### config.mk
export PLATFORM = ihp-sg13g2
export DESIGN_NAME = bcd_display_counter
export DESIGN_NICKNAME = d
export VERILOG_FILES = /design/src/rtl/eld_disp_pkg.sv /design/src/rtl/bcd_digit.sv /design/src/rtl/bcd_display_counter.sv
export SDC_FILE = /design/constraint.sdc
export NUM_CORES = 1
export LEC_CHECK = 0
export ABC_CLOCK_PERIOD_IN_PS = 2250
export BUFFER_PORTS_ARGS = -buffer_cell sg13g2_buf_2
export CORE_MARGIN = 25
export CORE_UTILIZATION = 30
export CTS_CLUSTER_DIAMETER = 80
export CTS_CLUSTER_SIZE = 5
export DETAILED_ROUTE_END_ITERATION = 7
export SLEW_MARGIN = 20
export SYNTH_ARGS = -nofsm -noshare
export SYNTH_HDL_FRONTEND = slang
export SYNTH_SLANG_ARGS = --single-unit
### constraint.sdc
create_clock -name inp_clk -period 2.25 [get_ports inp_clk]
set_input_delay 0.45 -clock inp_clk [delete_from_list [all_inputs] [get_ports inp_clk]]
set_output_delay 0.45 -clock inp_clk [all_outputs]
set_load 0.02 [all_outputs]
### src/rtl/eld_disp_pkg.sv
// Shared constants for the seven-segment BCD display counter: digit count,
// active-low segment patterns {g,f,e,d,c,b,a} and the nibble decoder.
package eld_disp_pkg;

  localparam int DIGITS = 4;

  localparam logic [6:0] SEG_0   = 7'b1000000;
  localparam logic [6:0] SEG_1   = 7'b1111001;
  localparam logic [6:0] SEG_2   = 7'b0100100;
  localparam logic [6:0] SEG_3   = 7'b0110000;
  localparam logic [6:0] SEG_4   = 7'b0011001;
  localparam logic [6:0] SEG_5   = 7'b0010010;
  localparam logic [6:0] SEG_6   = 7'b0000010;
  localparam logic [6:0] SEG_7   = 7'b1111000;
  localparam logic [6:0] SEG_8   = 7'b0000000;
  localparam logic [6:0] SEG_9   = 7'b0010000;
  localparam logic [6:0] SEG_OFF = 7'b1111111;

  function automatic logic [6:0] seg_decode(input logic [3:0] nibble);
    case (nibble)
      4'd0:    seg_decode = SEG_0;
      4'd1:    seg_decode = SEG_1;
      4'd2:    seg_decode = SEG_2;
      4'd3:    seg_decode = SEG_3;
      4'd4:    seg_decode = SEG_4;
      4'd5:    seg_decode = SEG_5;
      4'd6:    seg_decode = SEG_6;
      4'd7:    seg_decode = SEG_7;
      4'd8:    seg_decode = SEG_8;
      4'd9:    seg_decode = SEG_9;
      default: seg_decode = SEG_OFF;
    endcase
  endfunction

endpackage

### src/rtl/bcd_digit.sv
// One decimal digit of the up/down counter. carry_out flags the digit that
// rolls over on the next step in the current direction (9 up, 0 down).
module bcd_digit (
  input  logic       inp_clk,
  input  logic       rst,
  input  logic       clr,
  input  logic       step,
  input  logic       up,
  output logic [3:0] digit,
  output logic       carry_out
);

  logic [3:0] digit_q;
  logic [3:0] digit_d;

  always_comb begin
    digit_d = digit_q;
    if (clr) begin
      digit_d = 4'd0;
    end else if (step) begin
      if (up) digit_d = (digit_q == 4'd9) ? 4'd0 : digit_q + 4'd1;
      else    digit_d = (digit_q == 4'd0) ? 4'd9 : digit_q - 4'd1;
    end
  end

  always_ff @(posedge inp_clk or posedge rst) begin
    if (rst) digit_q <= 4'd0;
    else     digit_q <= digit_d;
  end

  assign digit     = digit_q;
  assign carry_out = up ? (digit_q == 4'd9) : (digit_q == 4'd0);

endmodule

### src/rtl/bcd_display_counter.sv
// 4-digit BCD up/down counter advanced by rising edges of a synchronised slow
// clock, with a multiplexed common-anode seven-segment display scanner.
module bcd_display_counter #(
  parameter int REFRESH_DIV = 50000
) (
  input  logic        inp_clk,
  input  logic        rst,
  input  logic        slow_clk,
  input  logic        en,
  input  logic        up,
  input  logic        clr,
  output logic [15:0] count,
  output logic        wrap,
  output logic [6:0]  seg,
  output logic [3:0]  an
);
  import eld_disp_pkg::*;

  localparam int REF_W = (REFRESH_DIV > 2) ? $clog2(REFRESH_DIV) : 1;
  localparam logic [REF_W-1:0] REF_LAST = REF_W'(REFRESH_DIV - 1);

  logic              s1_q, s2_q, s3_q;
  logic              tick;
  logic [DIGITS-1:0] step;
  logic [DIGITS-1:0] carry;
  logic [3:0]        digit [DIGITS];
  logic [15:0]       count_w;
  logic              wrap_q, wrap_d;
  logic [REF_W-1:0]  ref_q, ref_d;
  logic [1:0]        idx_q, idx_d;
  logic [3:0]        an_q, an_d;
  logic [6:0]        seg_q, seg_d;

  always_ff @(posedge inp_clk or posedge rst) begin
    if (rst) begin
      s1_q <= 1'b0;
      s2_q <= 1'b0;
      s3_q <= 1'b0;
    end else begin
      s1_q <= slow_clk;
      s2_q <= s1_q;
      s3_q <= s2_q;
    end
  end

  assign tick = s2_q & ~s3_q;

  for (genvar k = 0; k < DIGITS; k++) begin : g_digit
    bcd_digit u_digit (
      .inp_clk   (inp_clk),
      .rst       (rst),
      .clr       (clr),
      .step      (step[k]),
      .up        (up),
      .digit     (digit[k]),
      .carry_out (carry[k])
    );
  end

  // Ripple the enable up through the digits; surviving past the top means wrap.
  always_comb begin
    logic run;
    run     = tick & en;
    step    = '0;
    count_w = '0;
    for (int k = 0; k < DIGITS; k++) begin
      step[k]          = run;
      run              = run & carry[k];
      count_w[4*k +: 4] = digit[k];
    end
    wrap_d = run & ~clr;
  end

  always_comb begin
    ref_d = ref_q + REF_W'(1);
    idx_d = idx_q;
    if (ref_q == REF_LAST) begin
      ref_d = '0;
      idx_d = idx_q + 2'd1;
    end
    an_d  = ~(4'b0001 << idx_q);
    seg_d = seg_decode(count_w[{idx_q, 2'b00} +: 4]);
  end

  always_ff @(posedge inp_clk or posedge rst) begin
    if (rst) begin
      wrap_q <= 1'b0;
      ref_q  <= '0;
      idx_q  <= 2'd0;
      an_q   <= 4'b1110;
      seg_q  <= SEG_0;
    end else begin
      wrap_q <= wrap_d;
      ref_q  <= ref_d;
      idx_q  <= idx_d;
      an_q   <= an_d;
      seg_q  <= seg_d;
    end
  end

  assign count = count_w;
  assign wrap  = wrap_q;
  assign an    = an_q;
  assign seg   = seg_q;

endmodule

# Word-level counts from Yosys, hierarchy flattened
# Memories as Yosys holds them, arrays and structs flattened. A register that Yosys moved wholly into a read port is not among the register bits.
# Index checks and enable logic that the tools add are counted.
# totals
reg_bits,42
mem_bits_ro,112
inputBits,6
output_inout_bits,28
elab_cells,72
mem_count,1
# mem_list
name,words,word_bits,read_ports,rd_ports_with_merged_regs,write_ports,line_no,source
(name not given),16,7,1,1,0,eld_disp_pkg.sv:20,case (nibble)
# classes
n_addsub,10
eq_ne,5
shift,2
n_mux,25
bitwise,10
reduce_logical,8
# ops
cell,n
4-bit two-way mux,20
16-bit by 1-bit adder with 16-bit output (second input constant),1
4-bit by 1-bit adder with 4-bit output (second input constant),4
16-bit == test (second input constant),1
4-bit == test (second input constant),4
4-bit zero test,4
16-bit two-way mux,1
16-bit by 5-bit variable part select with 4-bit output,1
4-bit by 1-bit subtractor with 4-bit output (second input constant),4
2-bit nonzero test,4
1-bit AND,7
1-bit two-way mux,4
4-bit inverter,1
1-bit by 2-bit left shift with 4-bit output (first input constant),1
2-bit by 1-bit adder with 2-bit output (second input constant),1
1-bit inverter,2

# Depth between registers and ports, before layout
# Gate-level depths: netlist (run 1).
# logic_depth
word_depth,8
depth_mapped,7

# Cells and area by module
# A second synthesis (run 1) with hierarchy kept.
# unflattened
cells_unflattened,310
area_unflattened_um2,5241.8
# by_module_without_submodules
mod,n_inst,cells_per_inst,area_per_inst_um2
bcd_display_counter,1,134,2745.2
bcd_digit,4,44,624.2

# Least setup slack after synthesis (run 1)
# No wires, ideal clock.
# synth_path
path_type,input -> register
start,input en
end,register g_digit[3].u_digit.digit_q[3]
setup_time_ns,0.122
t_arrival_ns,1.303
required_time_ns,2.128
path_slack_ns,0.825
stages,6
path_buffers,1
path_cell_list,nand3b_1 > buf_2 > or3_1 > nor4_2 > mux2_1 > nor2_1
# synth_via
elab_chain_cells,5
# synth_rtl
element,line_no,source
from (decl),bcd_display_counter.sv:9,"input logic en,"
1-bit AND,bcd_display_counter.sv:63,run = tick & en;
1-bit AND (3 in series),bcd_display_counter.sv:68,run = run & carry[k];
2-bit nonzero test (no line),--,
to (signal assigned),bcd_digit.sv:28,else digit_q <= digit_d;
to (decl),bcd_digit.sv:13,logic [3:0] digit_q;
# Every way passes these cells.
# A chain may end at the register's enable or synchronous reset.

# Worst setup path after layout (run 1)
# layout_path
start,input up
end,register g_digit[3].u_digit.digit_q[3]
# layout_via
elab_chain_cells,5
word_cells_on_any_way,10
# layout_rtl
element,line_no,source
from (decl),bcd_display_counter.sv:10,"input logic up,"
1-bit two-way mux,bcd_digit.sv:32,assign carry_out = up ? (digit_q == 4'd9) : (digit_q == 4'd0);
1-bit AND (3 in series),bcd_display_counter.sv:68,
2-bit nonzero test (no line),--,
# Parallel ways exist; a longest one is shown, timed or not. The select of a mux whose other input is x is not followed.

==> out/metrics.yaml, run 1 <==
synth:
  syn_area_sq_um: 4760
  ys_types: 30
  ys_warn_count: 1
  syn_inst: 279
  synth.avg_cell_area_sq_um: 17.1
  ys_seq_area_share_pct: 50.4
  synth_top_cell_by_area: "dfrbpq_1"
  ys_ff_latch: 49
  synth_top_area_share_pct: 50.4
  synth_nets: 285
  synthTopCellsByArea: "dfrbpq_1 (50%), xnor2_1 (4.9%), nor2_1 (4.3%)"
outcome:
  status: "complete, no violations"
detailed_routing:
  wl_metal2_um: 4800
  wl_metal4_um: 77
  viasPerCell: 6.12
  routedWlPerCell_um: 24.7
  antenna_left: 0
  drc: 0
  routed_wl_um: 8270
  drt_pass1_iterations: 4
  vias: 2049
  route.metal3.wl_um: 3400
  drt-initial-drc-count: 155
placed_design:
  io_buffers: 33
  gp_congestion: 0.502
  hpwlAfterDp_um: 6350
  placement.cell_area_sq_um: 5110
worst_setup_path:
  reg2reg_slack_ps: 900
  timing.rr.start: "idx_q[0]"
  reg2regPathDepth: 5
  critical_path.top_delay_family: "simple AND/OR/NAND/NOR gates"
  cp_num_buf_inv: 2
  regToRegEndpoint: "seg[6]"
  cp.required_ps: 2360
  crit_cells: 7
  start_kind: "primary input"
  critical_path.max_fanout: 7
  cpPeakStageDelay_ps: 310
  crit_top_cell: "mux2_1"
  worstSetupPathType: "in2reg"
  end_kind: "flip-flop"
  critPathSlowestCell: "nor4_2"
  critPathArrivalTime_ps: 1580
  crit_chain: "buf_2, buf_1, or2_1, mux2_1, nor4_2, mux2_1, nor2_1"
  crit_start: "up"
power:
  powerDensity_nw_per_um2: 309
  p_leak_nw: 632
  ir_drop_uv: 2960
die:
  tap-cell-count: 0
  die_area_sq_um: 31000
  rows: 32
  die_y_um: 176
  io-pin-count: 34
  start_util_pct: 31.4
  core_area_sq_um: 15200
  fp.dieW_um: 176
cts:
  clk_path_buf_depth: 2
  numClockSinks: 49
  cts_buffers: 9
  cts_tree: "done"
  holdBufCountCts: 0
  cts_resized: 0
  root_buffer: "buf_4"
  cts_max_level: 3
  clk_pin_slew_ps: 50
  post-cts-setup-buffer-count: 0
  clk_latency_ps: 240
cells_and_area:
  fill_cells: 1006
  final-seq-area_sq_um: 2400
  nets: 336
  num_antenna_cells: 0
  multi_input_area_sq_um: 2160
  final_cell_area_sq_um: 5280
  final_layout_size_suffix_gt1_share_pct: 13.7
  syn2layout_area_growth_pct: 10.8
global_routing:
  antenna_found_initial: 0
  grt_pass1_vias: 2024
  grt_usage_pct: 3.67
  grt_max_degree: 9
  grt_overflow: 0
  grt_first_pass_wirelength_um: 12900
timing:
  rsz0062_at_grt: "false"
  maxSlewViolCount: 0
  final_hold_viol_count: 0
  tightest_slew_ps: 314
  slew_headroom_pct: 87.5
  fanout_violations: 0
  min_period_over_period_pct: 65.1
  max_freq_ghz: 0.682
  setup_violations: 0
  setup_tns_ps: 0
  min_period_ps: 1470
  clock_skew_ps: 7.79
flow_run:
  cap_violations: 0
hold_path:
  hold_path.startpoint: "s1_q"
  holdPathEnd: "s2_q"
  whs_path_depth: 0
  min_path_type: "reg2reg"
## area by class of cell
| cell class | instances | share of cell area [%] |
|---|---|---|
| Inverter | 17 | 1.75 |
| Clock buffer | 9 | 2.48 |
| Multi-Input combinational cell | 198 | 40.9 |
| Clock inverter | 7 | 0.722 |
| Timing Repair Buffer | 55 | 8.70 |
| Sequential cell | 49 | 45.5 |
## cells in the mapped netlist (all sizes together)
cell type  instances
a21oi             17
or2                7
nand3b             2
nand3              4
nor3              11
inv               17
nor2              29
and2              14
nand2b             5
a221oi             5
dfrbpq            49
o21ai             17
and3               3
mux2               5
nor4               6
xor2              10
and4               1
nand4              4
a21o               3
mux4               4
nor2b              6
a22oi              6
or3                5
buf               15
xnor2             16
nand2             18
## sequential cells by signal, indices dropped and copies added (netlist names)
register,cells
s2_q,1
s1_q,1
seg,7
an,4
g_digit.u_digit.digit,16
s3_q,1
idx_q,2
wrap,1
ref_q,16
## kinds of logic (layout without fill, tap and decap cells)
| group | Yosys count | in the layout | share of synthesized area (%) |
|---|---|---|---|
| simple gates | 115 | 115 | 22.1 |
| compound gates | 48 | 48 | 10.2 |
| flops | 49 | 49 | 50.4 |
| mux | 9 | 9 | 5.11 |
| buf+inv | 32 | 88 | 4.34 |
| xor+xnor | 26 | 26 | 7.92 |
## metrics by stage
step	total power, mW	setup slack, ps	std cells	util (%)	hold WS, ps
floorplan	1.27	735	279	-	184
finish	1.63	784	335	34.8	198
detailed placement	1.30	568	319	33.7	187
global route	1.69	730	335	34.8	207
global placement	1.30	597	319	33.7	186
CTS	1.64	816	335	34.8	201
## worst register-to-register path, delay by kind of cell, from the launching register on
family / cells / stage delay, ps
AND/OR/NAND/NOR: 1 / 160
flip-flops: 1 / 260
buffers and inverters: 2 / 370
multiplexers: 1 / 300
AO/OA/AOI/OAI: 1 / 120
## per-layer routing
metal	vias to the layer above	global-route usage, %	part of all wire [%]
Metal1	1100	-	-
Metal2	933	9.76	58
Metal3	16	5.40	41
Metal4	0	0	0.93
Metal5	-	0	0
## worst max path at each step
stage | endpoint | slack, ps
2_1_floorplan | an[0] | 740
3_3_place_gp | g_digit[3].u_digit.digit[3] | 600
3_5_place_dp | g_digit[3].u_digit.digit[3] | 570
4_1_cts | g_digit[3].u_digit.digit[3] | 820
5_1_grt | g_digit[3].u_digit.digit[3] | 730
6_report | g_digit[3].u_digit.digit[3] | 780
## power by group
part           switching (mW)  internal (mW)
clock network           0.191          0.157
registers             0.00654           1.18
logic                  0.0557         0.0362
total                   0.253           1.38
## cell usage in the layout (no fill, tap or decap), types with 7 or more instances in the layout
cell      count
a21oi_1      17
and2_1       14
buf_1        22
buf_2        33
buf_4         9
dfrbpq_1     49
inv_1        24
nand2_1      18
nor2_1       28
nor3_1       10
o21ai_1      17
or2_1         7
xnor2_1      16
xor2_1       10
Note: power is estimated with default switching activity, not from simulation.
==> run 2, diff against run 1 <==
Settings changed: ABC_CLOCK_PERIOD_IN_PS 2250 to 1400.
Clock period 2.25 ns to 1.4 ns, I/O delays scaled along.
==> run 2 against run 1 <==
Compared with the run above: core utilization rose by 0.49 points; critical path type is now reg2reg; sequential share of layout area shrank 0.63 points; global-route usage grew 0.057 points; largest power group unchanged; largest cell class unchanged; clock skew shrank 1.3 ps; power grew 61%; combinational power is 64% higher.
==> out/metrics.yaml, run 2 (synthesis results as in run 1) <==
global_routing:
  grt_first_pass_wirelength_um: 13200  # +2.1%
  grt_pass1_vias: 2036  # +0.59%
  grt_overflow: 0  # unchanged
  grt_max_degree: 9  # unchanged
  grt_usage_pct: 3.73  # +0.057 points
  antenna_found_initial: 0  # unchanged
cells_and_area:
  fill_cells: 997  # -0.89%
  syn2layout_area_growth_pct: 12.3
  final_cell_area_sq_um: 5350  # +1.4%
  num_antenna_cells: 0  # unchanged
  final_layout_size_suffix_gt1_share_pct: 15.2  # +1.5 points
  final_common_cell: "dfrbpq_1"
  nets: 342  # +1.8%
  mostFrequentLayoutCells: "dfrbpq_1 (49), buf_2 (37), nor2_1 (28), inv_1 (24), buf_1 (22)"
timing:
  slew_headroom_pct: 90.7  # +3.2 points
  setup_violations: 0  # unchanged
  maxSlewViolCount: 0  # unchanged
  final_hold_viol_count: 0  # unchanged
  tightest_slew_ps: 233  # -80.9 ps
  clock_skew_ps: 6.45  # -1.34 ps
  fanout_violations: 0  # unchanged
  setup_ws_ps: 144  # -641 ps
  min_period_over_period_pct: 89.7
  max_freq_ghz: 0.796
  min_period_ps: 1260
  rsz0062_at_grt: "false"
  setup_tns_ps: 0  # unchanged
worst_setup_path:
  worstSetupPathType: "reg2reg"
  end_kind: "flip-flop"
  cp.required_ps: 1510  # -850 ps
  critPathArrivalTime_ps: 1360  # -220 ps
  start_kind: "flip-flop"
  reg2regPathDepth: 6  # +1
  reg2reg_slack_ps: 140  # -760 ps
  timing.rr.start: "g_digit[0].u_digit.digit[0]"
  critical_path.max_fanout: 8  # +1
  regToRegEndpoint: "g_digit[3].u_digit.digit[1]"
die:
  die_area_sq_um: 31000  # unchanged
  rows: 32  # unchanged
  die_y_um: 176  # unchanged
  tap-cell-count: 0  # unchanged
  core_area_sq_um: 15200  # unchanged
  fp.dieW_um: 176  # unchanged
  start_util_pct: 31.4  # unchanged
  io-pin-count: 34  # unchanged
cts:
  clk_latency_ps: 240  # about the same
  clk_path_buf_depth: 2  # unchanged
  post-cts-setup-buffer-count: 0  # unchanged
  cts_max_level: 3  # unchanged
  cts_buffers: 9  # unchanged
  numClockSinks: 49  # unchanged
  root_buffer: "buf_4"
  holdBufCountCts: 0  # unchanged
  cts_resized: 0  # unchanged
  cts_tree: "done"
  clk_pin_slew_ps: 50  # about the same
hold_path:
  whs_path_depth: 1  # +1
  holdPathEnd: "s1_q"
  hold_path.startpoint: "slow_clk"
  min_path_type: "in2reg"
power:
  comb_power_share_pct: 5.8  # +0.2 points
  p_leak_nw: 630  # -0.33%
  ir_drop_uv: 8340  # +180%
  p_clk_share_pct: 21.3  # about the same
  powerDensity_nw_per_um2: 490  # +59%
  p_int_mw: 2.21  # +61%
  p_seq_share_pct: 72.9  # about the same
  swShare_pct: 15.5  # -0.028 points
  switching_power_mw: 0.407  # +61%
placed_design:
  hpwlAfterDp_um: 6430  # +1.3%
  placement.cell_area_sq_um: 5180  # +1.5%
  io_buffers: 33  # unchanged
  place_ws_ps: 34.0  # -534 ps
  gp_congestion: 0.495  # -1.3%
detailed_routing:
  vias: 2084  # +1.7%
  routed_wl_um: 8320  # +0.54%
  antenna_left: 0  # unchanged
  drt_pass1_iterations: 4  # unchanged
  routedWlPerCell_um: 24.4  # -1.2%
  viasPerCell: 6.11  # about the same
  drt-initial-drc-count: 147  # -5.2%
  drc: 0  # unchanged
flow_run:
  cap_violations: 0  # unchanged
outcome:
  status: "complete, no violations"
[run 2: power by group through the flow]
stage | sequential, mW | clock, mW | combinational (mW)
floorplan | 1.95 | 0 | 0.0927
global placement | 1.94 | 0 | 0.150
detailed placement | 1.94 | 0 | 0.152
CTS | 1.91 | 0.584 | 0.153
global route | 1.91 | 0.636 | 0.169
finish | 1.91 | 0.559 | 0.151
[run 2: critical path: stages (launching register included)]
cell,delay (ps)
dfrbpq_1,250
or2_1,170
mux2_1,170
nor4_2,250
buf_1,160
nor2_1,50
nor3_1,90
[run 2: layout make-up]
class	instances	area, sq um	share of cell area, %
clock inverters	7	38.1	0.712
multi-input cells	198	2160	40.3
flip-flops and latches	49	2400	44.9
repair buffers	61	533	9.97
clock buffers	9	131	2.44
inverters	17	92.5	1.73
[run 2: metal layers]
metal | share of wire [%] | wire length (um) | GRT usage, %
Metal2 | 56 | 4670 | 9.96
Metal5 | 0 | 0 | 0
Metal3 | 43 | 3570 | 5.45
Metal4 | 0.91 | 76 | 0
[run 2: how the worst max path moves through the flow]
stage	cells after the start	start	slack (ps)	end
6_report	6	g_digit[0].u_digit.digit[0]	140	g_digit[3].u_digit.digit[1]
5_1_grt	6	g_digit[0].u_digit.digit[0]	40	g_digit[3].u_digit.digit[1]
4_1_cts	6	g_digit[0].u_digit.digit[0]	130	g_digit[3].u_digit.digit[1]
3_5_place_dp	7	up	30	g_digit[3].u_digit.digit[1]
3_3_place_gp	7	up	80	g_digit[3].u_digit.digit[1]
2_1_floorplan	1	rst	60	an[0]
[run 2: through the flow]
stage / hold slack (ps) / power, mW / instances / util (%)
6_report: 132 / 2.62 / 341 / 35.3
5_1_grt: 101 / 2.71 / 341 / 35.3
4_1_cts: 119 / 2.65 / 341 / 35.3
3_5_place_dp: 187 / 2.09 / 325 / 34.2
3_3_place_gp: 185 / 2.09 / 325 / 34.2
2_1_floorplan: 184 / 2.04 / 279 / -
==> run 3, diff against run 2 <==
Settings changed: CORE_ASPECT_RATIO set to 1.5.
==> run 3 against run 2 <==
Compared with the run above: combinational power about the same; fmax increased by 4.7%; largest power group unchanged; register-to-register slack improved by 60 ps; cell area increased by 1.4%; non-clock buffer count increased by 1; sequential share of layout area decreased by 0.60 points; critical endpoint is now seg[6]; die area increased by 0.84%; worst setup slack improved by 56 ps; via count about the same; highest routed layer unchanged; final cell count increased by 0.29%.
==> out/metrics.yaml, run 3 (synthesis results as in run 1) <==
worst_setup_path:
  cpPeakStageDelay_ps: 350  # +100 ps
  end_kind: "flip-flop"
  critPathSlowestCell: "mux4_1"
  critPathArrivalTime_ps: 1240  # -120 ps
  start_kind: "flip-flop"
  critical_path.max_fanout: 8  # unchanged
  cp.required_ps: 1440  # -70 ps
  worstSetupPathType: "reg2reg"
  crit_chain: "buf_2, mux4_1, nor2_1, a221oi_1"
  critical_path.top_delay_family: "multiplexers"
  cp_num_buf_inv: 1  # unchanged
detailed_routing:
  antenna_left: 0  # unchanged
  vias: 2083  # -0.048%
  routed_wl_um: 8360  # +0.50%
  viasPerCell: 6.09  # -0.34%
  routedWlPerCell_um: 24.4  # +0.21%
  drt_pass1_iterations: 4  # unchanged
  drt-initial-drc-count: 134  # -8.8%
  drc: 0  # unchanged
placed_design:
  hpwlAfterDp_um: 6680  # +3.9%
  gp_congestion: 0.499  # +0.75%
  dp.cells: 326  # +0.31%
  io_buffers: 33  # unchanged
global_routing:
  grt_pass1_vias: 1991  # -2.2%
  grt_overflow: 0  # unchanged
  grt_usage_pct: 3.77  # +0.045 points
  grt_max_degree: 9  # unchanged
  grt_first_pass_wirelength_um: 13300  # +0.77%
  antenna_found_initial: 0  # unchanged
cells_and_area:
  final_layout_size_suffix_gt1_share_pct: 14.9  # -0.34 points
  final_common_cell: "dfrbpq_1"
  final_cells: 342  # +0.29%
  nets: 343  # +0.29%
  mostFrequentLayoutCells: "dfrbpq_1 (49), buf_2 (37), nor2_1 (28), inv_1 (24), buf_1 (24)"
  syn2layout_area_growth_pct: 13.9
  num_antenna_cells: 0  # unchanged
timing:
  whs_ps: 196  # +63.8 ps
  clock_skew_ps: 2.17  # -4.28 ps
  fanout_violations: 0  # unchanged
  min_period_ps: 1200  # -55.9 ps
  slew_headroom_pct: 90.7  # about the same
  setup_violations: 0  # unchanged
  min_period_over_period_pct: 85.7  # -4.0 points
  final_hold_viol_count: 0  # unchanged
  tightest_slew_ps: 232  # -0.920 ps
  rsz0062_at_grt: "false"
  setup_tns_ps: 0  # unchanged
  maxSlewViolCount: 0  # unchanged
  max_freq_ghz: 0.833  # +4.7%
cts:
  post-cts-setup-buffer-count: 0  # unchanged
  cts_max_level: 3  # unchanged
  root_buffer: "buf_8"
  cts_tree: "done"
  holdBufCountCts: 0  # unchanged
  numClockSinks: 49  # unchanged
  cts_buffers: 9  # unchanged
  clk_path_buf_depth: 2  # unchanged
  clk_pin_slew_ps: 30  # -20 ps
  clk_latency_ps: 170  # -70 ps
  cts_resized: 0  # unchanged
power:
  power.total_mw: 2.90  # +10%
  ir_drop_uv: 5070  # -39%
  p_leak_nw: 646  # +2.6%
  powerDensity_nw_per_um2: 534  # +9.0%
die:
  rows: 40  # +25%
  start_util_pct: 30.8  # -0.62 points
  core_area_sq_um: 15500  # +2.0%
  die_y_um: 204  # +16%
  io-pin-count: 34  # unchanged
  tap-cell-count: 0  # unchanged
  fp.dieW_um: 153  # -13%
  die_area_sq_um: 31200  # +0.84%
hold_path:
  min_path_type: "reg2reg"
outcome:
  status: "complete, no violations"
flow_run:
  cap_violations: 0  # unchanged
## run 3: layout make-up
type | instances | area, sq um
repair buffers | 62 | 524
clock inverters | 7 | 38.1
flip-flops and latches | 49 | 2400
clock buffers | 9 | 212
inverters | 17 | 92.5
fillers | 1010 | 10000
multi-input cells | 198 | 2160
## run 3: routing by layer
layer / global-route usage [%] / wire (um) / up-vias
Metal2: 10.8 / 4940 / 914
Metal3: 4.95 / 3230 / 44
Metal1: - / - / 1125
Metal5: 0 / 0 / -
Metal4: 0.0581 / 193 / 0
## run 3: where the power goes
part           switching (mW)  internal (mW)
Clock                   0.335          0.488
Sequential            0.00853           1.91
Combinational          0.0921         0.0617
Total                   0.435           2.46
## run 3: per-stage QoR
stage	utilization [%]	instance area, sq um	setup slack [ps]
2_1_floorplan	-	4760	55.4
5_1_grt	35.1	5420	105
3_5_place_dp	33.5	5170	55.1
4_1_cts	35.1	5420	201
6_report	35.1	5420	200
3_3_place_gp	33.5	5170	98.8
## run 3: final timing paths
check                      startpoint                     endpoint  slack [ps]  cells after the start
max                          idx_q[0]                       seg[6]         200                      4
min                              s1_q                         s2_q         200                      0
max reg2reg                  idx_q[0]                       seg[6]         200                      4
min reg2reg                      s1_q                         s2_q         200                      0
max in group asynchronous         rst                       seg[5]         600                      4
min in group asynchronous         rst  g_digit[2].u_digit.digit[0]         480                      2
